--- src/rtl/ex_stage_muldiv.sv ---
// Execute stage: forwarding, ALU, branch target, dest select,
// plus an iterative MULT/DIV unit with HI/LO and a stall to hazard logic.
module ex_stage_muldiv #(
  parameter int XLEN = 32,
  parameter int REGW = 5
) (
  input  logic            clk,
  input  logic            rst_n,
  input  logic            in_valid,
  input  logic [XLEN-1:0] pc,
  input  logic [XLEN-1:0] rd_data1,
  input  logic [XLEN-1:0] rd_data2,
  input  logic [XLEN-1:0] imm,
  input  logic [REGW-1:0] rt,
  input  logic [REGW-1:0] rd,
  input  logic [XLEN-1:0] fwd_mem,
  input  logic [XLEN-1:0] fwd_wb,
  input  logic [1:0]      fwd_a_sel,
  input  logic [1:0]      fwd_b_sel,
  input  logic            alu_src,
  input  logic            reg_dst,
  input  logic [3:0]      alu_op,
  input  logic [3:0]      md_op,
  output logic [XLEN-1:0] result,
  output logic            zero,
  output logic [XLEN-1:0] store_data,
  output logic [XLEN-1:0] branch_target,
  output logic [REGW-1:0] dest_reg,
  output logic            stall,
  output logic            md_busy,
  output logic [XLEN-1:0] hi,
  output logic [XLEN-1:0] lo
);

  localparam int CW = $clog2(XLEN + 1);
  localparam logic [CW-1:0] CNT_INIT = CW'(XLEN);
  localparam logic [CW-1:0] CNT_LAST = CW'(1);

  typedef enum logic [1:0] {
    S_IDLE,
    S_MUL,
    S_DIV
  } state_t;

  state_t            state;
  logic [CW-1:0]     cnt;
  logic [XLEN-1:0]   acc_hi;
  logic [XLEN-1:0]   acc_lo;
  logic [XLEN-1:0]   opb;
  logic              neg_p;
  logic              neg_r;
  logic              div0;

  logic [XLEN-1:0]   a;
  logic [XLEN-1:0]   bf;
  logic [XLEN-1:0]   b;
  logic [XLEN-1:0]   alu_y;
  logic              md_any;
  logic              start_op;
  logic              is_mul;
  logic              sgn;
  logic              start;
  logic [XLEN-1:0]   mag_a;
  logic [XLEN-1:0]   mag_b;
  logic [XLEN:0]     msum;
  logic [XLEN:0]     dtrial;
  logic [XLEN-1:0]   nxt_hi;
  logic [XLEN-1:0]   nxt_lo;
  logic [2*XLEN-1:0] prod;
  logic [2*XLEN-1:0] prod_fix;
  logic [XLEN-1:0]   q_fix;
  logic [XLEN-1:0]   r_fix;

  always_comb begin
    unique case (fwd_a_sel)
      2'd1:    a = fwd_wb;
      2'd2:    a = fwd_mem;
      default: a = rd_data1;
    endcase
    unique case (fwd_b_sel)
      2'd1:    bf = fwd_wb;
      2'd2:    bf = fwd_mem;
      default: bf = rd_data2;
    endcase
  end

  assign b          = alu_src ? imm : bf;
  assign store_data = bf;

  always_comb begin
    unique case (alu_op)
      4'd0:    alu_y = a & b;
      4'd1:    alu_y = a | b;
      4'd2:    alu_y = a + b;
      4'd6:    alu_y = a - b;
      4'd7:    alu_y = {{(XLEN-1){1'b0}}, $signed(a) < $signed(b)};
      4'd12:   alu_y = ~(a | b);
      default: alu_y = '0;
    endcase
  end

  always_comb begin
    unique case (1'b1)
      md_op == 4'd5: result = hi;
      md_op == 4'd6: result = lo;
      default:       result = alu_y;
    endcase
  end

  assign zero          = (result == '0);
  assign branch_target = pc + {imm[XLEN-3:0], 2'b00};
  assign dest_reg      = reg_dst ? rd : rt;

  assign md_any   = (md_op >= 4'd1) && (md_op <= 4'd8);
  assign start_op = (md_op >= 4'd1) && (md_op <= 4'd4);
  assign is_mul   = (md_op == 4'd1) || (md_op == 4'd2);
  assign sgn      = (md_op == 4'd1) || (md_op == 4'd3);
  assign stall    = in_valid & md_busy & md_any;
  assign start    = in_valid & start_op & ~stall & (state == S_IDLE);

  assign mag_a = (sgn && a[XLEN-1]) ? -a : a;
  assign mag_b = (sgn && bf[XLEN-1]) ? -bf : bf;

  // One iteration: shift-add for MUL, restoring subtract for DIV
  always_comb begin
    msum   = {1'b0, acc_hi} + (acc_lo[0] ? {1'b0, opb} : '0);
    dtrial = {acc_hi, acc_lo[XLEN-1]} - {1'b0, opb};
    if (state == S_MUL) begin
      nxt_hi = msum[XLEN:1];
      nxt_lo = {msum[0], acc_lo[XLEN-1:1]};
    end else if (!dtrial[XLEN]) begin
      nxt_hi = dtrial[XLEN-1:0];
      nxt_lo = {acc_lo[XLEN-2:0], 1'b1};
    end else begin
      nxt_hi = {acc_hi[XLEN-2:0], acc_lo[XLEN-1]};
      nxt_lo = {acc_lo[XLEN-2:0], 1'b0};
    end
  end

  assign prod     = {nxt_hi, nxt_lo};
  assign prod_fix = neg_p ? -prod : prod;
  assign q_fix    = div0 ? '1 : (neg_p ? -nxt_lo : nxt_lo);
  assign r_fix    = neg_r ? -nxt_hi : nxt_hi;

  always_ff @(posedge clk or negedge rst_n) begin
    if (!rst_n) begin
      state   <= S_IDLE;
      cnt     <= '0;
      md_busy <= 1'b0;
      hi      <= '0;
      lo      <= '0;
      acc_hi  <= '0;
      acc_lo  <= '0;
      opb     <= '0;
      neg_p   <= 1'b0;
      neg_r   <= 1'b0;
      div0    <= 1'b0;
    end else begin
      unique case (state)
        S_IDLE: begin
          if (start) begin
            cnt     <= CNT_INIT;
            md_busy <= 1'b1;
            acc_hi  <= '0;
            neg_r   <= sgn & a[XLEN-1];
            neg_p   <= sgn & (a[XLEN-1] ^ bf[XLEN-1]);
            div0    <= (bf == '0);
            if (is_mul) begin
              state  <= S_MUL;
              acc_lo <= mag_b;
              opb    <= mag_a;
            end else begin
              state  <= S_DIV;
              acc_lo <= mag_a;
              opb    <= mag_b;
            end
          end else if (in_valid && !stall && md_op == 4'd7) begin
            hi <= a;
          end else if (in_valid && !stall && md_op == 4'd8) begin
            lo <= a;
          end
        end
        default: begin
          acc_hi <= nxt_hi;
          acc_lo <= nxt_lo;
          cnt    <= cnt - 1'b1;
          if (cnt == CNT_LAST) begin
            state   <= S_IDLE;
            md_busy <= 1'b0;
            if (state == S_MUL) begin
              hi <= prod_fix[2*XLEN-1:XLEN];
              lo <= prod_fix[XLEN-1:0];
            end else begin
              hi <= r_fix;
              lo <= q_fix;
            end
          end
        end
      endcase
    end
  end

endmodule

--- config.mk ---
export PLATFORM = asap7
export DESIGN_NAME = ex_stage_muldiv
export DESIGN_NICKNAME = d
export VERILOG_FILES = /design/src/rtl/ex_stage_muldiv.sv
export SDC_FILE = /design/constraint.sdc
export NUM_CORES = 1
export LEC_CHECK = 0
export BUFFER_PORTS_ARGS = -buffer_cell BUFx2_ASAP7_75t_R
export CORE_UTILIZATION = 54
export CORNER = TC
export DETAILED_ROUTE_END_ITERATION = 8
export GPL_TIMING_DRIVEN = 0
export PLACE_DENSITY_LB_ADDON = 0.12
export RECOVER_POWER = 100
export SETUP_SLACK_MARGIN = 30.0
export SLEW_MARGIN = 25
export SYNTH_ARGS = -nofsm -noshare
export SYNTH_HDL_FRONTEND = slang
export SYNTH_SLANG_ARGS = --single-unit
export TNS_END_PERCENT = 5
--- constraint.sdc ---
# times in ps, capacitances in fF
create_clock -name clk -period 2440 [get_ports clk]
set_input_delay 366 -clock clk [delete_from_list [all_inputs] [get_ports clk]]
set_output_delay 366 -clock clk [all_outputs]
set_load 10 [all_outputs]
-- Word-level counts from Yosys, hierarchy flattened
Index checks and enable logic that the tools add are counted.
W data, S select, Z words.
- input port bits: 219
- flip-flop bits (word level): 172
- logic and storage cells: 123
- output and inout bits: 168
- $lt $le $gt $ge: 4
- eq/ne operators: 23
- bitwise logic cells: 12
- add/sub/neg operators: 11
- multiplexer cells: 43
- reductions and logical operators: 19
- operators by type and width (cell ; count):
    $mux W32 ; 27
    $pmux W32 S2 ; 3
    $pmux W32 S6 ; 1
    $neg A32 Y32 ; 4
    $add A32 B32 Y32 ; 2
    $logic_not A32 Y1 ; 2
    $mux W64 ; 1
    $neg A64 Y64 ; 1
    $add A32 B32 Y33 ; 1
    $sub A33 B32 Y33 ; 1
    $and A32 B32 Y32 ; 1
    $lt A32 B32 Y1 ; 1
    $not A32 Y32 ; 1
    $or A32 B32 Y32 ; 1
    $sub A32 B32 Y32 ; 1
    $eq A4 B3 Y1 const B ; 5
    $eq A4 B2 Y1 const B ; 3
    $mux W6 ; 2
    $eq A4 B1 Y1 const B ; 2
    $eq A4 B4 Y1 const B ; 2
    $mux W2 ; 4
    $and A1 B1 Y1 ; 7
    $logic_and A1 B1 Y1 ; 7
    $eq A2 B1 Y1 const B ; 3
    other kinds (20) ; 29

-- Longest topological paths before layout
Gate-level depths: netlist of run 1.
- depth after elaboration: 10
- mapped depth: 23
- gate-level depth less buffers: 19

-- Least setup slack after synthesis of run 1
No wires, ideal clock.
- path type: input -> output
- start point: in fwd_b_sel[0]
- end point: out zero
- required time: 2074.0 ps
- path slack: 1051.4 ps
- arrival: 1022.6 ps
- stages: 20
- cells stage by stage: BUFx6f > BUFx6f > OA211x2 > BUFx2 > OA31x2 > NOR2x1 > FAx1 > NOR2x1 > AO21x1 > AO32x1 > AO21x1 > AO221x1 > AO22x1 > NOR2x1 > AND5x1 > AND5x1 > AND4x1 > AND4x1 > AND4x1 > AND4x1
- longest elaborated chain between the ends: 8
- elaborated cells between the ends (all ways): 13
- classes of those cells: 2 x add/sub; 1 x order compare; 2 x eq/ne; 4 x mux; 3 x bitwise; 1 x reduce/logical
- RTL lines (element ; RTL line ; source):
    from (decl) ; 19 ; input logic [1:0] fwd_b_sel,
    $eq A2 B2 Y1 / $eq A2 B1 Y1 (equally long branches) ; 80 ; unique case (fwd_b_sel)
    $pmux W32 S2 (*) ; 80 ;
    $mux W32 (*) ; 87 ; assign b = alu_src ? imm : bf;
    branches (longest 2 deep; another with $sub A32 B32 Y32) ; n/a ;
    $pmux W32 S6 (*) ; 91 ; unique case (alu_op)
    $pmux W32 S2 (*) ; 103 ; unique case (1'b1)
    via result[1] ; 24 ; output logic [XLEN-1:0] result,
    $logic_not A32 Y1 (*) ; 110 ; assign zero = (result == '0);
    to (decl) ; 25 ; output logic zero,
Mark *: on every way through the listed nets, which the timed path passes.

-- Worst setup path after layout of run 1
- start point: in fwd_a_sel[0]
- end point: out zero
- longest elaborated chain between the ends: 7
- elaborated cells between the ends (all ways): 12
- classes of those cells: 2 x add/sub; 1 x order compare; 2 x eq/ne; 3 x mux; 3 x bitwise; 1 x reduce/logical
- RTL lines (element ; RTL line ; source):
    from (decl) ; 18 ; input logic [1:0] fwd_a_sel,
    $eq A2 B2 Y1 / $eq A2 B1 Y1 (equally long branches) ; 75 ; unique case (fwd_a_sel)
    $pmux W32 S2 (*) ; 75 ;
    branches (longest 2 deep; another with $sub A32 B32 Y32) ; n/a ;
    $pmux W32 S6 (*) ; 91 ;
    $pmux W32 S2 (*) ; 103 ;
    $logic_not A32 Y1 (*) ; 110 ;
Mark *: on every way between the ends.

==> results of run 1 <==
## worst paths after layout
check | start | end | slack, ps | cells past startpoint
min in group asynchronous | rst_n | opb[14] | 305 | 1
max reg2reg | acc_lo[0] | hi[29] | 1482 | 23
max | fwd_a_sel[0] | zero | 958 | 23
min reg2reg | lo[5] | lo[5] | 56 | 1
min | lo[5] | lo[5] | 56 | 1
max in group asynchronous | rst_n | hi[20] | 1879 | 2
## stage by stage
stage	hold slack, ps	area, sq um	power [mW]	std cells	setup WS [ps]
after detailed placement	56.95	487.6	1.457	4672	982.5
after global placement	56.80	486.6	1.452	4670	981.5
after global routing	57.85	493.3	1.604	4703	946.7
after CTS	56.65	495.0	1.552	4703	980.6
final	56.46	493.3	1.576	4703	957.5
after floorplan	54.79	451.4	1.238	4029	1051
## report_power, final
group / total [mW] / leakage (nW) / switching [mW] / internal, mW
combinational: 1.30 / 339 / 0.732 / 0.567
clock: 0.0945 / 10.6 / 0.0399 / 0.0545
sequential: 0.182 / 29.8 / 0.0365 / 0.145
## kinds of logic after synthesis
family	after synthesis	synth area share, %
compound gates	1244	32.85
buf+inv	633	8.359
other cells	1	0.009854
simple gates	1301	26.43
flops	172	14.69
xor+xnor	390	14.12
fa+ha+maj	117	3.541
## layout make-up
class | instances | area (sq um)
Buffer | 264 | 20.37
Clock buffer | 22 | 6.065
Clock inverter | 9 | 1.356
Fill cell | 4894 | 318.1
Inverter | 369 | 16.20
Multi-Input combinational cell | 3052 | 341.2
Sequential cell | 172 | 65.20
Tap cell | 263 | 7.669
Tie cell | 172 | 7.523
Timing Repair Buffer | 380 | 27.70
## synth_stat cells (86+ instances only)
cell type	n	area, sq um
OAI21x1	86	10.03
OA21x2	129	13.17
INVx1	366	16.01
XNOR2x2	284	45.55
AND3x1	189	16.53
BUFx2	219	15.97
OR2x2	130	11.37
AND2x2	291	25.46
XOR2x2	96	15.40
NOR2x1	187	16.36
DFFASRHQNx1	172	65.20
NAND2x1	271	23.71
AO21x1	412	36.04
OA211x2	200	23.33
OR3x1	101	8.835
AO221x1	88	12.83
MAJx2	112	14.70
## state kept, by name, summed over array words and instances, names as in the netlist
register and count:
state 2, opb 32, acc_lo 32, hi 32, neg_p 1, div0 1, cnt 6, md_busy 1
neg_r 1, lo 32, acc_hi 32
## metal layers
metal	global-route usage, %	vias up	share of wire, %
M4	9.775	469	19
M7	0.06529	-	0.031
M6	0.09326	4	0.15
M5	4.002	26	3.2
M3	40.00	4400	47
M1	-	14540	-
M2	44.93	22890	31
## critical path: stages
cell and delay (ps):
BUFx2 25, INVx1 23, BUFx2 36, OA211x2 49, OR2x2 27, BUFx2 41, NOR2x1 34, FAx1 34
MAJx2 36, AO21x1 31, OAI22x1 20, AOI211x1 37, OA221x2 51, OA31x2 34, OAI21x1 24, XNOR2x2 27
OA21x2 20, OA21x2 24, OA222x2 37, AND4x1 30, AND4x1 32, AND4x1 31, BUFx2 38
## cells in the final DEF, fill, tap and decap left out, drive strengths merged, types with 5 or more instances in the layout
master | Yosys | routed
BUF | 264 | 666
AO21 | 415 | 415
INV | 369 | 376
XNOR2 | 294 | 294
AND2 | 292 | 292
NAND2 | 272 | 272
OA211 | 200 | 200
AND3 | 193 | 193
NOR2 | 188 | 188
DFFASRHQN | 172 | 172
TIEHI | 1 | 172
OR2 | 130 | 130
OA21 | 129 | 129
MAJ | 112 | 112
OR3 | 101 | 101
XOR2 | 96 | 96
AO221 | 88 | 88
OAI21 | 86 | 86
AND4 | 72 | 72
AOI21 | 69 | 69
AO32 | 60 | 60
OA31 | 33 | 33
OAI22 | 28 | 28
AOI22 | 22 | 22
AOI211 | 21 | 21
AO22 | 20 | 20
AND5 | 19 | 19
OA22 | 18 | 18
AO31 | 17 | 17
AOI221 | 15 | 15
OR4 | 13 | 13
OA222 | 11 | 11
AO211 | 8 | 8
OR5 | 8 | 8
NOR3 | 7 | 7
NAND3 | 6 | 6
FA | 5 | 5
==> flow_summary.toml, run 1 <==
[status]
status = "finished, violations left"
violations = "max-slew violations"

[route]
wirelength_m2_mm = 5.037
dr_wl_m3_mm = 7.652
wl_m4_mm = 3.127
drt-pass1-iter-count = 5
ant_nets = 0
num_vias = 42330
drc = 0
wire_per_inst_um = 3.480
wl_mm = 16.37
first_iter_violations = 1285
viasPerCell = 9.000

[hold_path]
min_path_type = "reg2reg"

[die]
die_h_um = 30.67
coreArea_sq_um = 811.4
io_pins = 387
dieArea_sq_um = 940.6
die_x_um = 30.67
rows = 105
start_util_pct = 54.71

[clocking]
ctsResizeCount = 0
path_clk_slew_ps = 14
clkLatencyLatePin_ps = 88
htree_levels = 4
cts_made_buffers = 17
cts-root-buf = "BUFx8"
cts.sinks = 172
cts.path.max_buffers = 2
cts_tree = "done"
cts_setup_buffers = 0
hold_buffers = 0

[critical_path]
path_class = "in2out"
cp_data_required_time_ps = 2074
critPathCaptureType = "output pin"
worstPathArrival_ps = 1116
crit_fanout = 10
worstSetupStartpointType = "input port"

[synthesis]
seq_area_frac_synth_pct = 14.69
synth_area_sq_um = 443.9
synth_cell_types = 55
postSynthAreaPerCell_sq_um = 0.1151
synth.ff_latch_count = 172
synth_warnings = 1
synthArstFlopShare_pct = 100.0
synthCells = 3858
ys_dominant_reg_cell = "DFFASRHQNx1"

[final_layout]
drive_above_1_share_pct = 45.38
num_antenna_cells = 0
syn2layout_area_growth_pct = 11.12
nNetsFinal = 4652
postLayoutCoreUtil_pct = 60.79

[power_and_ir_drop]
powerDensity_nw_per_um2 = 3194
p_leak_nw = 379.8
peakVddDrop_v = 0.001367

[run]
cap_violations = 0

[sta]
timing.fmax_ghz = 0.6745
tightest_slew_ps = 381.1
skew_ps = 10.05
timing.setup.tns_ps = 0
slew_viol_final = 127
setup_viol = 0
rsz0062_at_grt = "false"
finalCritPeriodShare_pct = 60.76
max-slew-margin-rel_pct = -19.08
hold_violations = 0
min_period_ps = 1482

[global_routing]
grt_pass1_vias = 34610
grt_pass1_wl_mm = 22.51
grt.overflow.total = 0
grt_start_max_net_pins = 70
track_usage_pct = 20.22

[placed_design]
place_congestion = 0.6951
portBuffers = 378
post-dp-hpwl_mm = 13.76
Note: power is estimated with default switching activity, not from simulation.
==> run 2: changes to the inputs <==
Settings changed: ABC_AREA from default to 1.
Clock period 2440 ps to 1400 ps, I/O delays scaled along.
==> flow_summary.toml, run 2 <==
[global_routing]
track_usage_pct = 19.94
grt.overflow.total = 0
grt-busiest-layer = "M3"
grt_pass1_wl_mm = 24.37
grt_start_max_net_pins = 54
m3_usage_pct = 42.59
grtUsagem2_pct = 40.84
use_m4_pct = 7.210
grt_pass1_vias = 37970

[clocking]
cts_made_buffers = 17
htree_levels = 4
cts-root-buf = "BUFx8"
ctsResizeCount = 0
cts.path.max_buffers = 2
clkLatencyLatePin_ps = 88
cts_tree = "done"
hold_buffers = 0
cts.sinks = 172
path_clk_slew_ps = 15
cts_setup_buffers = 0

[sta]
rsz0062_at_grt = "false"
max-slew-margin-rel_pct = 3.407
min_period_ps = 1177
hold_violations = 0
setup_slack_ps = 223.2
skew_ps = 10.80
setup_viol = 0
tightest_slew_ps = 309.1
finalCritPeriodShare_pct = 84.06
slew_viol_final = 0
timing.setup.tns_ps = 0
timing.fmax_ghz = 0.8498

[synthesis]
synth_area_leaders = "DFFASRHQNx1, NAND2x1, AOI21x1"
synth_cell_types = 52
synth_top_area_cell = "DFFASRHQNx1"
yosys.area_share.simple_pct = 34.02
synth_compound_area_share_pct = 34.73
synthArstFlopShare_pct = 100.0
synth_comb_area_leader = "compound AO/OA/AOI/OAI gates"
synthCells = 4572
ys_top_cells_by_count = "INVx1, NAND2x1, NOR2x1"
postSynthAreaPerCell_sq_um = 0.1064
synth.ff_latch_count = 172
seq_area_frac_synth_pct = 13.41
synth_warnings = 1
synth_top_area_share_pct = 13.41
yosysMostFrequentCell = "INVx1"
synth_area_sq_um = 486.3
synth_fa_ha_area_share_pct = 0.3178
ys_dominant_reg_cell = "DFFASRHQNx1"
synth_xor_area_share_pct = 8.053

[route]
wire_per_inst_um = 3.234
first_iter_violations = 695
ant_nets = 0
viasPerCell = 8.188
drt-pass1-iter-count = 7
num_vias = 44500
drc = 0
wl_mm = 17.58

[final_layout]
final_cells = 5435
most-common-layout-cells = "INVx1, NAND2x1, NOR2x1"
num_antenna_cells = 0
syn2layout_area_growth_pct = 10.65
final_common_cell = "INVx1"
fillers = 5494
drive_above_1_share_pct = 24.79
nNetsFinal = 5370
postLayoutCoreUtil_pct = 60.45

[die]
rows = 110
io_pins = 387
start_util_pct = 54.63
die_h_um = 32.01
coreArea_sq_um = 890.1
die_x_um = 32.01
dieArea_sq_um = 1025

[critical_path]
critPathMaxStageDelay_ps = 67
cp_data_required_time_ps = 1190
r2r_slack_ps = 648
r2r_cells = 24
crit_chain = "BUFx2, INVx1, NOR2x1, BUFx2, NAND2x1, NAND3x1, INVx1, NAND3x1, NAND2x1, NAND2x1, NOR2x1, AND2x2, NAND2x1, NAND2x1, XOR2x2, AOI21x1, NAND2x1, AOI21x1, NAND2x1, NOR2x1, NAND3x1, NOR3x1, BUFx2"
slowest_stage = "NAND3x1"
crit_fanout = 10
path_class = "in2out"
crit_path_frequent_cell = "NAND2x1"
rr_endpoint = "hi[27]"
r2r_start = "opb[21]"
worstPathArrival_ps = 967
worstSetupStartpointType = "input port"
critPathCaptureType = "output pin"

[power_and_ir_drop]
power.switching_mw = 1.737
peakVddDrop_v = 0.002197
p_leak_nw = 394.2
switching_share_pct = 59.76
p_int_mw = 1.169
combPwrFrac_pct = 83.5
pwr-share-seq_pct = 10.5
clockPowerShare_pct = 6.1
powerDensity_nw_per_um2 = 5401

[hold_path]
hold_path_depth = 1
min_delay_worst_endpoint = "lo[23]"
min_path_type = "reg2reg"
holdCritStartpoint = "lo[23]"

[placed_design]
portBuffers = 381
dp_slack_ps = 318.0
dp_cells = 5403
post-dp-hpwl_mm = 15.35
place_congestion = 0.6792

[run]
cap_violations = 0

[status]
status = "finished clean"
## run 2: metal layers
layer | share of wire [%] | wire length (um) | up-vias
M7 | 0 | 0 | -
M6 | 0.13 | 22 | 0
M5 | 4.8 | 844 | 12
M4 | 14 | 2520 | 545
M3 | 50 | 8835 | 3827
M2 | 30 | 5352 | 24190
M1 | - | - | 15930
## run 2: layout make-up
| class | instances | area [sq um] | share of cell area (%) |
|---|---|---|---|
| plain buffers | 178 | 13.94 | 2.590 |
| clock buffers | 17 | 5.307 | 0.9863 |
| clock inverters | 15 | 4.184 | 0.7777 |
| inverters | 719 | 31.67 | 5.885 |
| multi-input cells | 3502 | 374.2 | 69.55 |
| flip-flops and latches | 172 | 65.20 | 12.12 |
| well taps | 276 | 8.048 | 1.496 |
| tie cells | 172 | 7.523 | 1.398 |
| repair buffers | 384 | 27.99 | 5.203 |
## run 2: per-stage QoR
stage	power, mW	hold WS, ps	area [sq um]
6_report	2.906	57.03	538.1
2_1_floorplan	2.303	54.75	493.8
5_1_grt	2.971	57.78	538.1
3_5_place_dp	2.702	57.31	531.0
3_3_place_gp	2.687	56.92	529.6
4_1_cts	2.879	56.83	540.5
## run 2: critical path: cells and delay by family
kind                   cells  cell delay (ps)
XOR/XNOR                   1               38
buffers and inverters      5              220
AND/OR/NAND/NOR           15              455
AO/OA/AOI/OAI              2               30
## run 2: worst max path at each step
| stage | from | end | slack (ps) |
|---|---|---|---|
| after global placement | fwd_a_sel[0] | zero | 320 |
| after floorplan | fwd_a_sel[0] | zero | 407 |
| after global routing | fwd_a_sel[0] | zero | 216 |
| after detailed placement | fwd_a_sel[0] | zero | 318 |
| after CTS | fwd_a_sel[0] | zero | 316 |
| final | fwd_a_sel[0] | zero | 223 |
## run 2: cells by family after synthesis
group                    after synthesis
AND/OR/NAND/NOR                     1770
AO/OA/AOI/OAI                       1479
buffers and inverters                897
XOR/XNOR                             244
flip-flops                           172
adder cells (fa/ha/maj)                9
other                                  1
## run 2: power groups by stage
stage	clock network [mW]	registers, mW	logic (mW)
3_3_place_gp	0	0.305	2.38
2_1_floorplan	0	0.293	2.01
3_5_place_dp	0	0.305	2.40
6_report	0.176	0.304	2.43
5_1_grt	0.180	0.306	2.48
4_1_cts	0.175	0.302	2.40
==> run 3: changes to the inputs <==
Clock period 1400 ps to 1127 ps, I/O delays scaled along.
==> flow_summary.toml, run 3 (synthesized netlist as in run 2, its figures left out) <==
[status]
status = "finished clean"

[clocking]
clkLatencyLatePin_ps = 87
cts_setup_buffers = 0
cts.path.max_buffers = 2
cts.sinks = 172
hold_buffers = 0
path_clk_slew_ps = 15
htree_levels = 4
ctsResizeCount = 0
cts_made_buffers = 17
cts_tree = "done"
cts-root-buf = "BUFx8"

[critical_path]
critPathCaptureType = "output pin"
crit_fanout = 10
slowest_stage = "FAx1"
worstSetupStartpointType = "input port"
worstPathArrival_ps = 882
cp_data_required_time_ps = 958
cp_num_buf_inv = 6
critPathMaxStageDelay_ps = 59
cp_top_family = "buffers and inverters"
path_class = "in2out"

[global_routing]
grt_start_max_net_pins = 54
track_usage_pct = 19.94
grt.overflow.total = 0
grt_pass1_wl_mm = 24.37
grt_pass1_vias = 37970

[route]
ant_nets = 0
num_vias = 44520
wl_m4_mm = 2.494
viasPerCell = 8.190
dr_wl_m3_mm = 8.830
highest_layer = "M7"
wl_mm = 17.56
wire_per_inst_um = 3.231
first_iter_violations = 690
drt-pass1-iter-count = 5
wirelength_m2_mm = 5.350
drc = 0

[power_and_ir_drop]
peakVddDrop_v = 0.002715
p_leak_nw = 394.1
totalPowerFinal_mw = 3.608
powerDensity_nw_per_um2 = 6704

[sta]
holdWs_ps = 57.08
setup_viol = 0
skew_ps = 9.802
finalCritPeriodShare_pct = 93.30
tightest_slew_ps = 312.0
timing.fmax_ghz = 0.9511
timing.setup.tns_ps = 0
slew_viol_final = 0
rsz0062_at_grt = "false"
max-slew-margin-rel_pct = 2.485
hold_violations = 0
min_period_ps = 1051

[placed_design]
place_congestion = 0.6792
portBuffers = 381
post-dp-hpwl_mm = 15.35
dpl_cell_area_sq_um = 531.0

[die]
rows = 110
coreArea_sq_um = 890.1
die_x_um = 32.01
io_pins = 387
die_h_um = 32.01
start_util_pct = 54.63
dieArea_sq_um = 1025

[final_layout]
num_antenna_cells = 0
final_common_cell = "INVx1"
drive_above_1_share_pct = 24.81
most-common-layout-cells = "INVx1, NAND2x1, NOR2x1"
nNetsFinal = 5370
fillers = 5492
finalInstanceArea_sq_um = 538.1
syn2layout_area_growth_pct = 10.66

[run]
cap_violations = 0

[hold_path]
min_path_type = "reg2reg"
[run 3: cell count changes in the layout (fill, tap and decap cells not counted)]
cell / before / now
NAND3x2: 0 / 1
BUFx6f: 7 / 6
BUFx3: 11 / 12
NAND3x1: 72 / 71
[run 3: layout make-up]
class	instances	area, sq um	share of cell area, %
sequential	172	65.20	12.12
timing repair buffer	384	27.99	5.202
buffer	178	13.88	2.579
inverter	719	31.67	5.885
clock inverter	15	4.184	0.7776
tap	276	8.048	1.496
clock buffer	17	5.307	0.9862
multi-input combinational	3502	374.3	69.56
tie	172	7.523	1.398
[run 3: routing by layer]
metal | up-vias | GRT usage [%]
M5 | 12 | 6.124
M3 | 3838 | 42.59
M7 | - | 0
M2 | 24170 | 40.84
M1 | 15930 | -
M4 | 564 | 7.210
M6 | 2 | 0.1925
[run 3: worst paths after layout]
path	cells after the start	slack [ps]	start	endpoint
worst min register to register	1	57	lo[23]	lo[23]
max in group asynchronous	4	578	rst_n	acc_hi[8]
worst max-delay path	25	76	fwd_a_sel[0]	zero
worst min-delay path	1	57	lo[23]	lo[23]
min in group asynchronous	1	97	rst_n	hi[15]
worst max register to register	24	371	opb[21]	hi[30]
[run 3: stage by stage]
| step | util (%) | instances | setup slack [ps] |
|---|---|---|---|
| 2_1_floorplan | - | 4743 | 215.8 |
| 3_3_place_gp | 59.50 | 5400 | 128.8 |
| 3_5_place_dp | 59.66 | 5403 | 126.9 |
| 4_1_cts | 60.72 | 5435 | 124.6 |
| 5_1_grt | 60.46 | 5435 | 57.43 |
| 6_report | 60.46 | 5435 | 75.54 |
[run 3: power breakdown]
group,switching (mW),total (mW),internal [mW]
sequential,0.0717,0.378,0.306
combinational,1.98,3.01,1.03
clock,0.105,0.219,0.114
